## config.mk

```make
export PLATFORM = ihp-sg13g2
export DESIGN_NAME = fpu_wb_sched
export DESIGN_NICKNAME = d
export VERILOG_FILES = /design/src/rtl/fpu_wb_sched.sv
export SDC_FILE = /design/constraint.sdc
export NUM_CORES = 1
export LEC_CHECK = 0
export ABC_AREA = 1
export ABC_CLOCK_PERIOD_IN_PS = 1500
export BUFFER_PORTS_ARGS = -buffer_cell sg13g2_buf_2
export CAP_MARGIN = 20
export CORE_MARGIN = 20
export CORE_UTILIZATION = 54
export CTS_CLUSTER_DIAMETER = 120
export DETAILED_ROUTE_END_ITERATION = 10
export MAX_ROUTING_LAYER = Metal4
export PLACE_DENSITY = 0.83
export SLEW_MARGIN = 40
export SYNTH_ARGS = -nofsm -noshare
export SYNTH_HDL_FRONTEND = slang
export SYNTH_SLANG_ARGS = --single-unit
```

## constraint.sdc

```tcl
create_clock -name sys_clk -period 1.5 [get_ports sys_clk]
set_input_delay 0.075 -clock sys_clk [delete_from_list [all_inputs] [get_ports sys_clk]]
set_output_delay 0.075 -clock sys_clk [all_outputs]
set_load 0.03 [all_outputs]
```

## src/rtl/fpu_wb_sched.sv

```systemverilog
// fpu_wb_sched: issue scheduler for the FPU's fixed-latency units.
// It reserves a writeback slot per accepted op so the shared result
// port never sees two results in one cycle.
// Optional build macro: FPU_SCHED_CHECK_EN enables the unit_out_valid
// cross-check and the sticky err flag.
module fpu_wb_sched #(
    parameter int unsigned TAG_W   = 5,
    parameter int unsigned LAT_SGN = 1,
    parameter int unsigned LAT_MUL = 2,
    parameter int unsigned LAT_ADD = 3,
    parameter int unsigned LAT_DIV = 8,
    parameter int unsigned MAX_LAT = 8,
    localparam int unsigned OW     = $clog2(MAX_LAT + 1)
) (
    input  logic             sys_clk,
    input  logic             rst,
    input  logic             in_valid,
    input  logic [1:0]       in_unit,
    input  logic [TAG_W-1:0] in_tag,
    output logic             in_ready,
    output logic [3:0]       issue_valid,
    output logic             wb_valid,
    output logic [3:0]       wb_sel,
    output logic [TAG_W-1:0] wb_tag,
    output logic [OW-1:0]    outstanding,
    input  logic [3:0]       unit_out_valid,
    output logic             err
);

    typedef enum logic {DIV_IDLE, DIV_BUSY} div_state_t;

    typedef struct packed {
        logic             v;
        logic [1:0]       unit;
        logic [TAG_W-1:0] tag;
    } ent_t;

    // tbl_q[k] holds the reservation for the cycle k ahead of the current one.
    ent_t             tbl_q [1:MAX_LAT];
    ent_t             tbl_d [1:MAX_LAT];
    logic             wb_valid_q, wb_valid_d;
    logic [3:0]       wb_sel_q, wb_sel_d;
    logic [TAG_W-1:0] wb_tag_q, wb_tag_d;
    logic [OW-1:0]    outstanding_q, outstanding_d;
    div_state_t       div_state_q, div_state_d;
    logic [OW-1:0]    div_cnt_q, div_cnt_d;
    logic             err_q, err_d;

    logic [OW-1:0]    lat;
    logic             slot_busy;
    logic             div_block;
    logic             xfer;
    logic             is_div;
    ent_t             new_ent;
    ent_t             wb_ent;

    // Acceptance, steering and next-state computation for the whole scheduler.
    always_comb begin
        unique case (in_unit)
            2'd0:    lat = OW'(LAT_SGN);
            2'd1:    lat = OW'(LAT_MUL);
            2'd2:    lat = OW'(LAT_ADD);
            default: lat = OW'(LAT_DIV);
        endcase
        is_div    = (in_unit == 2'd3);
        slot_busy = tbl_q[lat].v;
        // The divider's final busy cycle is the one its result writes back,
        // so a follow-on DIV is allowed then for LAT_DIV spacing.
        div_block = is_div && (div_state_q == DIV_BUSY) && (div_cnt_q != '0);
        in_ready  = !slot_busy && !div_block;
        xfer      = in_valid && in_ready;

        issue_valid = '0;
        if (xfer) begin
            issue_valid[in_unit] = 1'b1;
        end

        new_ent = '{v: 1'b1, unit: in_unit, tag: in_tag};

        for (int unsigned k = 1; k < MAX_LAT; k++) begin
            tbl_d[k] = tbl_q[k+1];
        end
        tbl_d[MAX_LAT] = '0;

        // A latency-1 op bypasses the table and goes straight to the result regs.
        wb_ent = tbl_q[1];
        if (xfer) begin
            if (lat == OW'(1)) begin
                wb_ent = new_ent;
            end else begin
                tbl_d[lat - OW'(1)] = new_ent;
            end
        end

        wb_valid_d = wb_ent.v;
        wb_sel_d   = wb_ent.v ? (4'b0001 << wb_ent.unit) : 4'b0000;
        wb_tag_d   = wb_ent.v ? wb_ent.tag : '0;

        outstanding_d = outstanding_q;
        if (xfer && !wb_valid_q) begin
            outstanding_d = outstanding_q + OW'(1);
        end else if (!xfer && wb_valid_q) begin
            outstanding_d = outstanding_q - OW'(1);
        end

        div_state_d = div_state_q;
        div_cnt_d   = div_cnt_q;
        if (xfer && is_div) begin
            div_state_d = DIV_BUSY;
            div_cnt_d   = OW'(LAT_DIV - 1);
        end else if (div_state_q == DIV_BUSY) begin
            if (div_cnt_q == '0) begin
                div_state_d = DIV_IDLE;
            end else begin
                div_cnt_d = div_cnt_q - OW'(1);
            end
        end

`ifdef FPU_SCHED_CHECK_EN
        err_d = err_q || (unit_out_valid != wb_sel_q);
`else
        err_d = 1'b0;
`endif
    end

`ifndef FPU_SCHED_CHECK_EN
    logic unused_unit_out_valid;
    assign unused_unit_out_valid = ^unit_out_valid;
`endif

    // All scheduler state, with synchronous reset.
    always_ff @(posedge sys_clk) begin
        if (rst) begin
            for (int unsigned k = 1; k <= MAX_LAT; k++) begin
                tbl_q[k] <= '0;
            end
            wb_valid_q    <= 1'b0;
            wb_sel_q      <= '0;
            wb_tag_q      <= '0;
            outstanding_q <= '0;
            div_state_q   <= DIV_IDLE;
            div_cnt_q     <= '0;
            err_q         <= 1'b0;
        end else begin
            for (int unsigned k = 1; k <= MAX_LAT; k++) begin
                tbl_q[k] <= tbl_d[k];
            end
            wb_valid_q    <= wb_valid_d;
            wb_sel_q      <= wb_sel_d;
            wb_tag_q      <= wb_tag_d;
            outstanding_q <= outstanding_d;
            div_state_q   <= div_state_d;
            div_cnt_q     <= div_cnt_d;
            err_q         <= err_d;
        end
    end

    assign wb_valid    = wb_valid_q;
    assign wb_sel      = wb_sel_q;
    assign wb_tag      = wb_tag_q;
    assign outstanding = outstanding_q;
    assign err         = err_q;

endmodule
```

## ihp-sg13g2_excerpts/config.mk

```make
# Some lines of ihp-sg13g2/config.mk
# A value set with ?= is a default, which the design's own settings replace.
export DONT_USE_CELLS += \
sg13g2_lgcp_1 \
sg13g2_sighold \
sg13g2_slgcp_1 \
sg13g2_dfrbp_2
export IO_PLACER_V ?= Metal2
export IO_PLACER_H ?= Metal3
export MIN_ROUTING_LAYER    ?= Metal2
export MAX_ROUTING_LAYER    ?= Metal5
```

## ihp-sg13g2_excerpts/tech.lef

```lef
# Some lines of ihp-sg13g2/lef/sg13g2_tech.lef
LAYER Metal1
  TYPE ROUTING ;
  DIRECTION HORIZONTAL ;
  PITCH 0.42 ;
  WIDTH 0.16 ;
END Metal1
LAYER Metal2
  TYPE ROUTING ;
  DIRECTION VERTICAL ;
  PITCH 0.48 ;
  WIDTH 0.20 ;
END Metal2
LAYER Metal3
  TYPE ROUTING ;
  DIRECTION HORIZONTAL ;
  PITCH 0.42 ;
  WIDTH 0.20 ;
END Metal3
LAYER Metal4
  TYPE ROUTING ;
  DIRECTION VERTICAL ;
  PITCH 0.48 ;
  WIDTH 0.20 ;
END Metal4
LAYER Metal5
  TYPE ROUTING ;
  DIRECTION HORIZONTAL ;
  PITCH 0.42 ;
  WIDTH 0.20 ;
END Metal5
# Some lines of ihp-sg13g2/lef/sg13g2_stdcell.lef
SITE CoreSite
  CLASS CORE ;
  SIZE 0.48 BY 3.78 ;
END CoreSite
```

## ihp-sg13g2_excerpts/setRC.tcl

```tcl
# Some lines of ihp-sg13g2/setRC.tcl
# kohm/um and pF/um, for estimates until the routed wires are extracted.
set_layer_rc -layer Metal2 -resistance 2.53519E-03 -capacitance 1.69121E-04
set_layer_rc -layer Metal3 -resistance 1.54329E-03 -capacitance 1.82832E-04
set_layer_rc -layer Metal4 -resistance 6.31424E-04 -capacitance 1.66454E-04
set_layer_rc -layer Metal5 -resistance 6.84051E-04 -capacitance 8.57431E-05
set_wire_rc -signal -resistance 2.07259E-03 -capacitance 1.73072E-04
set_wire_rc -clock -resistance 2.48603E-03 -capacitance 1.44812E-04
```

## ihp-sg13g2_excerpts/cells.lib

```liberty
/* An excerpt, not the whole library; the values are those that the flow read. Cells: for some kinds
   of gate, the type with the most instances after synthesis. It also covers part of the worst setup
   path after layout. Some of that path's arcs have their delay table, with only the index points
   near the path's slews and loads. Everything else is left out. */
/* ihp-sg13g2/lib/sg13g2_stdcell_typ_1p20V_25C.lib */
library (sg13g2_stdcell_typ_1p20V_25C) {
  delay_model : table_lookup;
  capacitive_load_unit (1,pf);
  leakage_power_unit : "1pW";
  time_unit : "1ns";
  voltage_unit : "1V";
  nom_temperature : 25;
  nom_voltage : 1.2;
  operating_conditions (sg13g2_stdcell_typ_1p20V_25C) {
    process : 1;
    temperature : 25;
    voltage : 1.2;
  }
  lu_table_template (TIMING_DELAY_7x7ds1) {
    variable_1 : input_net_transition;
    variable_2 : total_output_net_capacitance;
  }
  cell (sg13g2_a21oi_1) {
    area : 9.072;
    cell_leakage_power : 114.477;
    pin (Y) {
      direction : "output";
      function : "!((A1*A2)+B1)";
    }
    pin (A1) {
      direction : "input";
      capacitance : 0.00301392;
    }
    pin (A2) {
      direction : "input";
      capacitance : 0.00304949;
    }
    pin (B1) {
      direction : "input";
      capacitance : 0.00287829;
    }
  }
  cell (sg13g2_buf_2) {
    area : 9.072;
    pin (X) {
      direction : "output";
      function : "A";
      timing () {
        related_pin : "A";
        timing_sense : positive_unate;
        timing_type : combinational;
        cell_rise (TIMING_DELAY_7x7ds1) {
          index_1 ("0.0966, 0.174");
          index_2 ("0.001, 0.0468, 0.078");
          values ( \
            "0.0935084, 0.164723, 0.20844", \
            "0.117733, 0.190429, 0.234213" \
          );
        }
      }
    }
    pin (A) {
      direction : "input";
      capacitance : 0.00261926;
    }
  }
  cell (sg13g2_dfrbpq_1) {
    area : 48.9888;
    cell_leakage_power : 510.516;
    pin (Q) {
      direction : "output";
      function : "IQ";
      timing () {
        related_pin : "CLK";
        timing_sense : non_unate;
        timing_type : rising_edge;
        cell_fall (TIMING_DELAY_7x7ds1) {
          index_1 ("0.0186, 0.0966, 0.174");
          index_2 ("0.001, 0.0234, 0.039");
          values ( \
            "0.154285, 0.209118, 0.243731", \
            "0.191894, 0.246853, 0.281603", \
            "0.217177, 0.272107, 0.306819" \
          );
        }
      }
    }
    pin (CLK) {
      direction : "input";
      capacitance : 0.00276968;
    }
    pin (D) {
      direction : "input";
      capacitance : 0.00141962;
    }
    pin (RESET_B) {
      direction : "input";
      capacitance : 0.00508666;
    }
    ff (IQ,IQN) {
      clear : "RESET_B'";
      clocked_on : "CLK";
      next_state : "D";
    }
  }
  cell (sg13g2_nand2_1) {
    area : 7.2576;
    pin (Y) {
      direction : "output";
      function : "!(A*B)";
      timing () {
        related_pin : "B";
        timing_sense : negative_unate;
        timing_type : combinational;
        cell_fall (TIMING_DELAY_7x7ds1) {
          index_1 ("0.0186, 0.0966");
          index_2 ("0.001, 0.0234, 0.039");
          values ( \
            "0.0350609, 0.128175, 0.191859", \
            "0.0596944, 0.16506, 0.229528" \
          );
        }
      }
    }
    pin (A) {
      direction : "input";
      capacitance : 0.00288593;
    }
    pin (B) {
      direction : "input";
      capacitance : 0.00297812;
    }
  }
  cell (sg13g2_nand3_1) {
    area : 9.072;
    pin (Y) {
      direction : "output";
      function : "!(A*B*C)";
      timing () {
        related_pin : "C";
        timing_sense : negative_unate;
        timing_type : combinational;
        cell_rise (TIMING_DELAY_7x7ds1) {
          index_1 ("0.0186, 0.0966");
          index_2 ("0.001, 0.0234, 0.039");
          values ( \
            "0.0313866, 0.0958941, 0.139441", \
            "0.0617536, 0.139592, 0.184045" \
          );
        }
        cell_fall (TIMING_DELAY_7x7ds1) {
          index_1 ("0.0186, 0.0966, 0.174");
          index_2 ("0.001, 0.0234, 0.039");
          values ( \
            "0.0571511, 0.192513, 0.285443", \
            "0.0828929, 0.223763, 0.317191", \
            "0.099889, 0.250183, 0.344842" \
          );
        }
      }
    }
    pin (A) {
      direction : "input";
      capacitance : 0.00287977;
    }
    pin (B) {
      direction : "input";
      capacitance : 0.00300949;
    }
    pin (C) {
      direction : "input";
      capacitance : 0.00297917;
    }
  }
  cell (sg13g2_nor2_1) {
    area : 7.2576;
    pin (Y) {
      direction : "output";
      function : "!(A+B)";
      timing () {
        related_pin : "B";
        timing_sense : negative_unate;
        timing_type : combinational;
        cell_rise (TIMING_DELAY_7x7ds1) {
          index_1 ("0.0186, 0.0966, 0.174");
          index_2 ("0.001, 0.0234");
          values ( \
            "0.0354437, 0.167884", \
            "0.0583183, 0.203188", \
            "0.0706742, 0.236449" \
          );
        }
      }
    }
    pin (A) {
      direction : "input";
      capacitance : 0.00304068;
    }
    pin (B) {
      direction : "input";
      capacitance : 0.00291906;
    }
  }
  cell (sg13g2_nor2b_1) {
    area : 9.072;
    cell_leakage_power : 130.258;
    pin (Y) {
      direction : "output";
      function : "!(A+!B_N)";
    }
    pin (A) {
      direction : "input";
      capacitance : 0.00292348;
    }
    pin (B_N) {
      direction : "input";
      capacitance : 0.00226593;
    }
  }
  cell (sg13g2_nor3_2) {
    area : 16.3296;
    pin (Y) {
      direction : "output";
      function : "!(A+B+C)";
      timing () {
        related_pin : "A";
        timing_sense : negative_unate;
        timing_type : combinational;
        cell_rise (TIMING_DELAY_7x7ds1) {
          index_1 ("0.0186, 0.0966, 0.174");
          index_2 ("0.001, 0.0468, 0.078");
          values ( \
            "0.0698204, 0.274513, 0.411829", \
            "0.0948904, 0.301871, 0.439684", \
            "0.109775, 0.323608, 0.461461" \
          );
        }
      }
    }
    pin (A) {
      direction : "input";
      capacitance : 0.00575969;
    }
    pin (B) {
      direction : "input";
      capacitance : 0.0057518;
    }
    pin (C) {
      direction : "input";
      capacitance : 0.00557185;
    }
  }
}
```

The excerpt's cells in the synthesized netlist

Cells by type:

| cell             | number | total area (um2) |
|---|---|---|
| dfrbpq_1         | 64     | 3135.3 |
| nor2b_1          | 32     | 290.3 |
| a21oi_1          | 25     | 226.8 |
| nor2_1           | 21     | 152.4 |
| nand2_1          | 11     | 79.8 |
| nand3_1          | 9      | 81.6 |
| buf_2            | 3      | 27.2 |
| nor3_2           | 1      | 16.3 |
| other types (18) | 68     | 551.6 |
| all cells        | 234    | 4561.4 |

Cell delays on the worst setup path of the routed design

Extracted parasitics: loads include the wires, and delays are computed at the effective capacitance, not at the whole load.

Path type: register to output
Clock arrival at the launching flip-flop: 0.3236 ns

Arc by arc:

| cell     | timing arc | edge in and out | wire delay to the input (ns) | slew at the input (ns) | fanout | output load (pF) | cell delay (ns) | output arrival (ns) |
|---|---|---|---|---|---|---|---|---|
| dfrbpq_1 | CLK -> Q   | rise -> fall    | 0.0000                       | 0.0302                 | 2      | 0.0124           | 0.1876          | 0.5112 |
| nand3_1  | C -> Y     | fall -> rise    | 0.0000                       | 0.0462                 | 1      | 0.0052           | 0.0552          | 0.5664 |
| nand2_1  | B -> Y     | rise -> fall    | 0.0000                       | 0.0451                 | 1      | 0.0047           | 0.0596          | 0.6260 |
| nor2_1   | B -> Y     | fall -> rise    | 0.0000                       | 0.0414                 | 2      | 0.0084           | 0.0868          | 0.7129 |
| nand3_1  | C -> Y     | rise -> fall    | 0.0001                       | 0.0871                 | 3      | 0.0145           | 0.1641          | 0.8771 |
| buf_1    | A -> X     | fall -> fall    | 0.0002                       | 0.1409                 | 1      | 0.0079           | 0.1145          | 0.9917 |
| nor3_2   | A -> Y     | fall -> rise    | 0.0001                       | 0.0368                 | 4      | 0.0220           | 0.1696          | 1.1615 |
| buf_2    | A -> X     | rise -> rise    | 0.0005                       | 0.1683                 | 2      | 0.0155           | 0.1388          | 1.3008 |
| buf_8    | A -> X     | rise -> rise    | 0.0002                       | 0.0469                 | 1      | 0.0332           | 0.0821          | 1.3831 |

Arrival time: 1.3837 ns
Data required time: 1.4250 ns
Path slack: 0.0413 ns

==> impl_metrics.py <==
metrics = {
    "sta": {
        "worst-slew-pin-transition_ps": 193.8,
        "timing.final.crit_period_ps": 1459,
        "grt_setup_unrepaired": "yes",
        "number_of_max_fanout_violations_in_the_final_report": 1,
        "timing.setup.tns_ps": 0,
        "clock_skew_ps": 7.170,
        "worst_slack_ps": 41.27,
        "final_hold_viol_count": 0,
        "min_period_over_period_pct": 97.25,
        "final-max-slew-violation-count": 0,
        "setup_viol_count_final": 0,
        "fmax_ghz": 0.6855,
        "max-slew-margin-rel_pct": 92.27,
    },
    "setup_path": {
        "worst-endpoint-arrival_ps": 1380,
        "r2r_cells": 13,
        "crit_path_max_fanout": 4,
        "worstPathRequired_ps": 1420,
        "timing_worst_setup_path_type": "reg2out",
        "cp-start-kind": "flop",
        "worst_setup_path_end_kind": "output pin",
    },
    "floorplan": {
        "nWellTaps": 0,
        "std_cell_rows": 23,
        "io_pins": 34,
        "fp.dieH_um": 131.9,
        "core_region_area_sq_mm": 0.007971,
        "chipWidth_um": 131.9,
        "starting_utilization_of_the_core_area_pct": 57.23,
        "die_area_sq_mm": 0.01740,
    },
    "drt": {
        "ratio_of_routed_vias_to_standard_cells": 4.863,
        "highest_signal_layer_in_the_routed_design": "Metal4",
        "metal4_length_um": 125,
        "metal3WireLength_um": 2591,
        "route.final.wire_length_um": 6993,
        "routedWlPerCell_um": 19.16,
        "drtAntennaViolNets": 0,
        "detailroute.via_count": 1775,
        "drt_first_iter_violations": 90,
        "metal2_length_um": 4276,
        "detail_route.drc_violations": 0,
        "first_pass_iters": 4,
    },
    "layout": {
        "final_nets": 381,
        "fill_cells": 305,
        "multi_input_comb_area_sq_mm": 0.001201,
        "layout.area.seq_sq_mm": 0.003139,
        "post_route_cells_drive_above_1_share_pct": 18.90,
        "area_overhead_vs_synth_pct": 31.38,
        "n_antenna_cell": 0,
    },
    "clock_network": {
        "clock-root-buffer": "buf_4",
        "numCtsBuffers": 17,
        "cts_sinks": 64,
        "worstSkewPairLatency_ps": 330,
        "cts_max_path_buffers": 2,
        "tritoncts": "built",
        "clk_pin_slew_worst_paths_ps": 30,
        "cts_htree_levels": 4,
    },
    "placed_design": {
        "port_buffers": 28,
        "place.detailed.hpwl_um": 4821,
        "place_congestion": 0.5916,
        "place_ws_ps": 133.9,
    },
    "synthesis": {
        "netlist_area_sq_mm": 0.004561,
        "synth-warning-count": 9,
        "synth_seq_cells": 64,
        "synth_area_per_cell_sq_um": 19.49,
        "yosysSeqAreaShare_pct": 68.74,
        "synthesis.instances": 234,
        "netlist-cell-type-count": 26,
    },
    "power_and_ir_drop": {
        "worst_ir_drop_vdd_uv": 5359,
        "pwr_density_cell_mw_per_mm2": 635.2,
        "power.leakage_nw": 169.6,
    },
    "status": {
        "status": "finished, violations left",
        "failing_checks": "fanout limit",
    },
    "global_routing": {
        "via_count_of_the_first_global_routing_pass": 1765,
        "grt_first_pass_wirelength_um": 11050,
        "antenna_violations_before_repair": 0,
        "grt_start_max_net_pins": 17,
        "grt_use_total_pct": 8.059,
        "globalRouteOverflowTotal": 0,
    },
    "min_path": {
        "worst_hold_path_type": "in2reg",
        "hold-path-cell-count": 4,
    },
    "job": {
        "maxCapViolations": 0,
    },
}
## through the flow
step                      cells  hold slack (ps)  instance area (sq um)  util, %  power [W]
after floorplan             297            184.2                   5019        -   0.002498
after global placement      327            231.9                   5291    66.38   0.002540
after detailed placement    327            232.1                   5291    66.38   0.002548
after CTS                   351            32.24                   5799    72.75   0.003800
after global routing        365            70.63                   5993    75.19   0.003920
final                       365            70.33                   5993    75.19   0.003807
## where the power goes
part	internal, W	total, W	switching, W
Combinational	0.0000746	0.000192	0.000118
Clock	0.000801	0.00124	0.000440
Sequential	0.00236	0.00237	0.0000161
## worst max-delay path, cell delays in order, from the launching register on
cell and delay, ps:
dfrbpq_1 190, nand3_1 60, nand2_1 60, nor2_1 90, nand3_1 160, buf_1 110, nor3_2 170, buf_2 140
buf_8 80
## cell usage in the layout (no fill, tap or decap), types with 3 or more instances in the layout
cell,instances
a21oi_1,24
buf_1,20
buf_2,31
buf_4,3
buf_8,20
dfrbpq_1,62
dlygate4sd3_1,6
inv_1,22
inv_2,3
nand2_1,9
nand2_2,3
nand3_1,9
nand4_1,3
nor2_1,20
nor2b_1,32
nor3_1,4
o21ai_1,13
tiehi,64
## cells by family (layout without fill, tap and decap cells)
logic type	Yosys count	after routing	synth area share (%)
compound gates	39	39	7.836
xor+xnor	3	3	0.9547
buf+inv	37	105	5.251
flops	64	64	68.74
other cells	2	65	0.3182
simple gates	89	89	16.91
## layout make-up
cell class,instances,share of cell area (%)
inverters,25,2.361
repair buffers,63,10.81
flip-flops and latches,64,52.38
clock buffers,17,6.540
multi-input cells,131,20.04
tie cells,65,7.872
## sequential cells by signal, summed over array words and instances (netlist names)
name and cells:
outstanding 4, tbl_q 45, div_state_q 1, wb_sel 4, wb_tag 5, div_cnt_q 4, wb_valid 1
## per-layer routing
metal	up-vias	track usage [%]
Metal4	0	0.08099
Metal2	753	16.47
Metal1	990	-
Metal3	32	7.734
Metal5	-	-
## synthesized netlist by cell type, drive strengths merged
master	number	area, sq um
xor2	1	14.52
tielo	1	7.258
nor3	6	61.69
nand2	12	90.72
and2	2	18.14
inv	25	139.7
o21ai	13	117.9
dfrbpq	64	3135
nand4	3	32.66
nor2b	33	303.0
nand3	9	81.65
tiehi	1	7.258
nand2b	1	9.072
nor4	1	10.89
nor2	22	163.3
buf	12	99.79
a21o	1	12.70
xnor2	2	29.03
a21oi	25	226.8
## what timing repair did
action | 4_1_cts | 5_1_grt
gates resized for setup | 3 | 20
setup buffers | 1 | 14
pin swaps | 1 | 5
setup endpoints to repair | 2 | 16
hold buffers | 6 | 0
cloned | 0 | 0
hold endpoints to repair | 19 | 0
## final timing paths
kind	start	end	slack [ps]
max	tbl_q[2][7]	issue_valid[1]	40
min	in_unit[1]	tbl_q[1][0]	70
max reg2reg	tbl_q[2][7]	outstanding[3]	110
min reg2reg	tbl_q[5][0]	tbl_q[4][0]	260
Power figures use the tool's default switching activity.
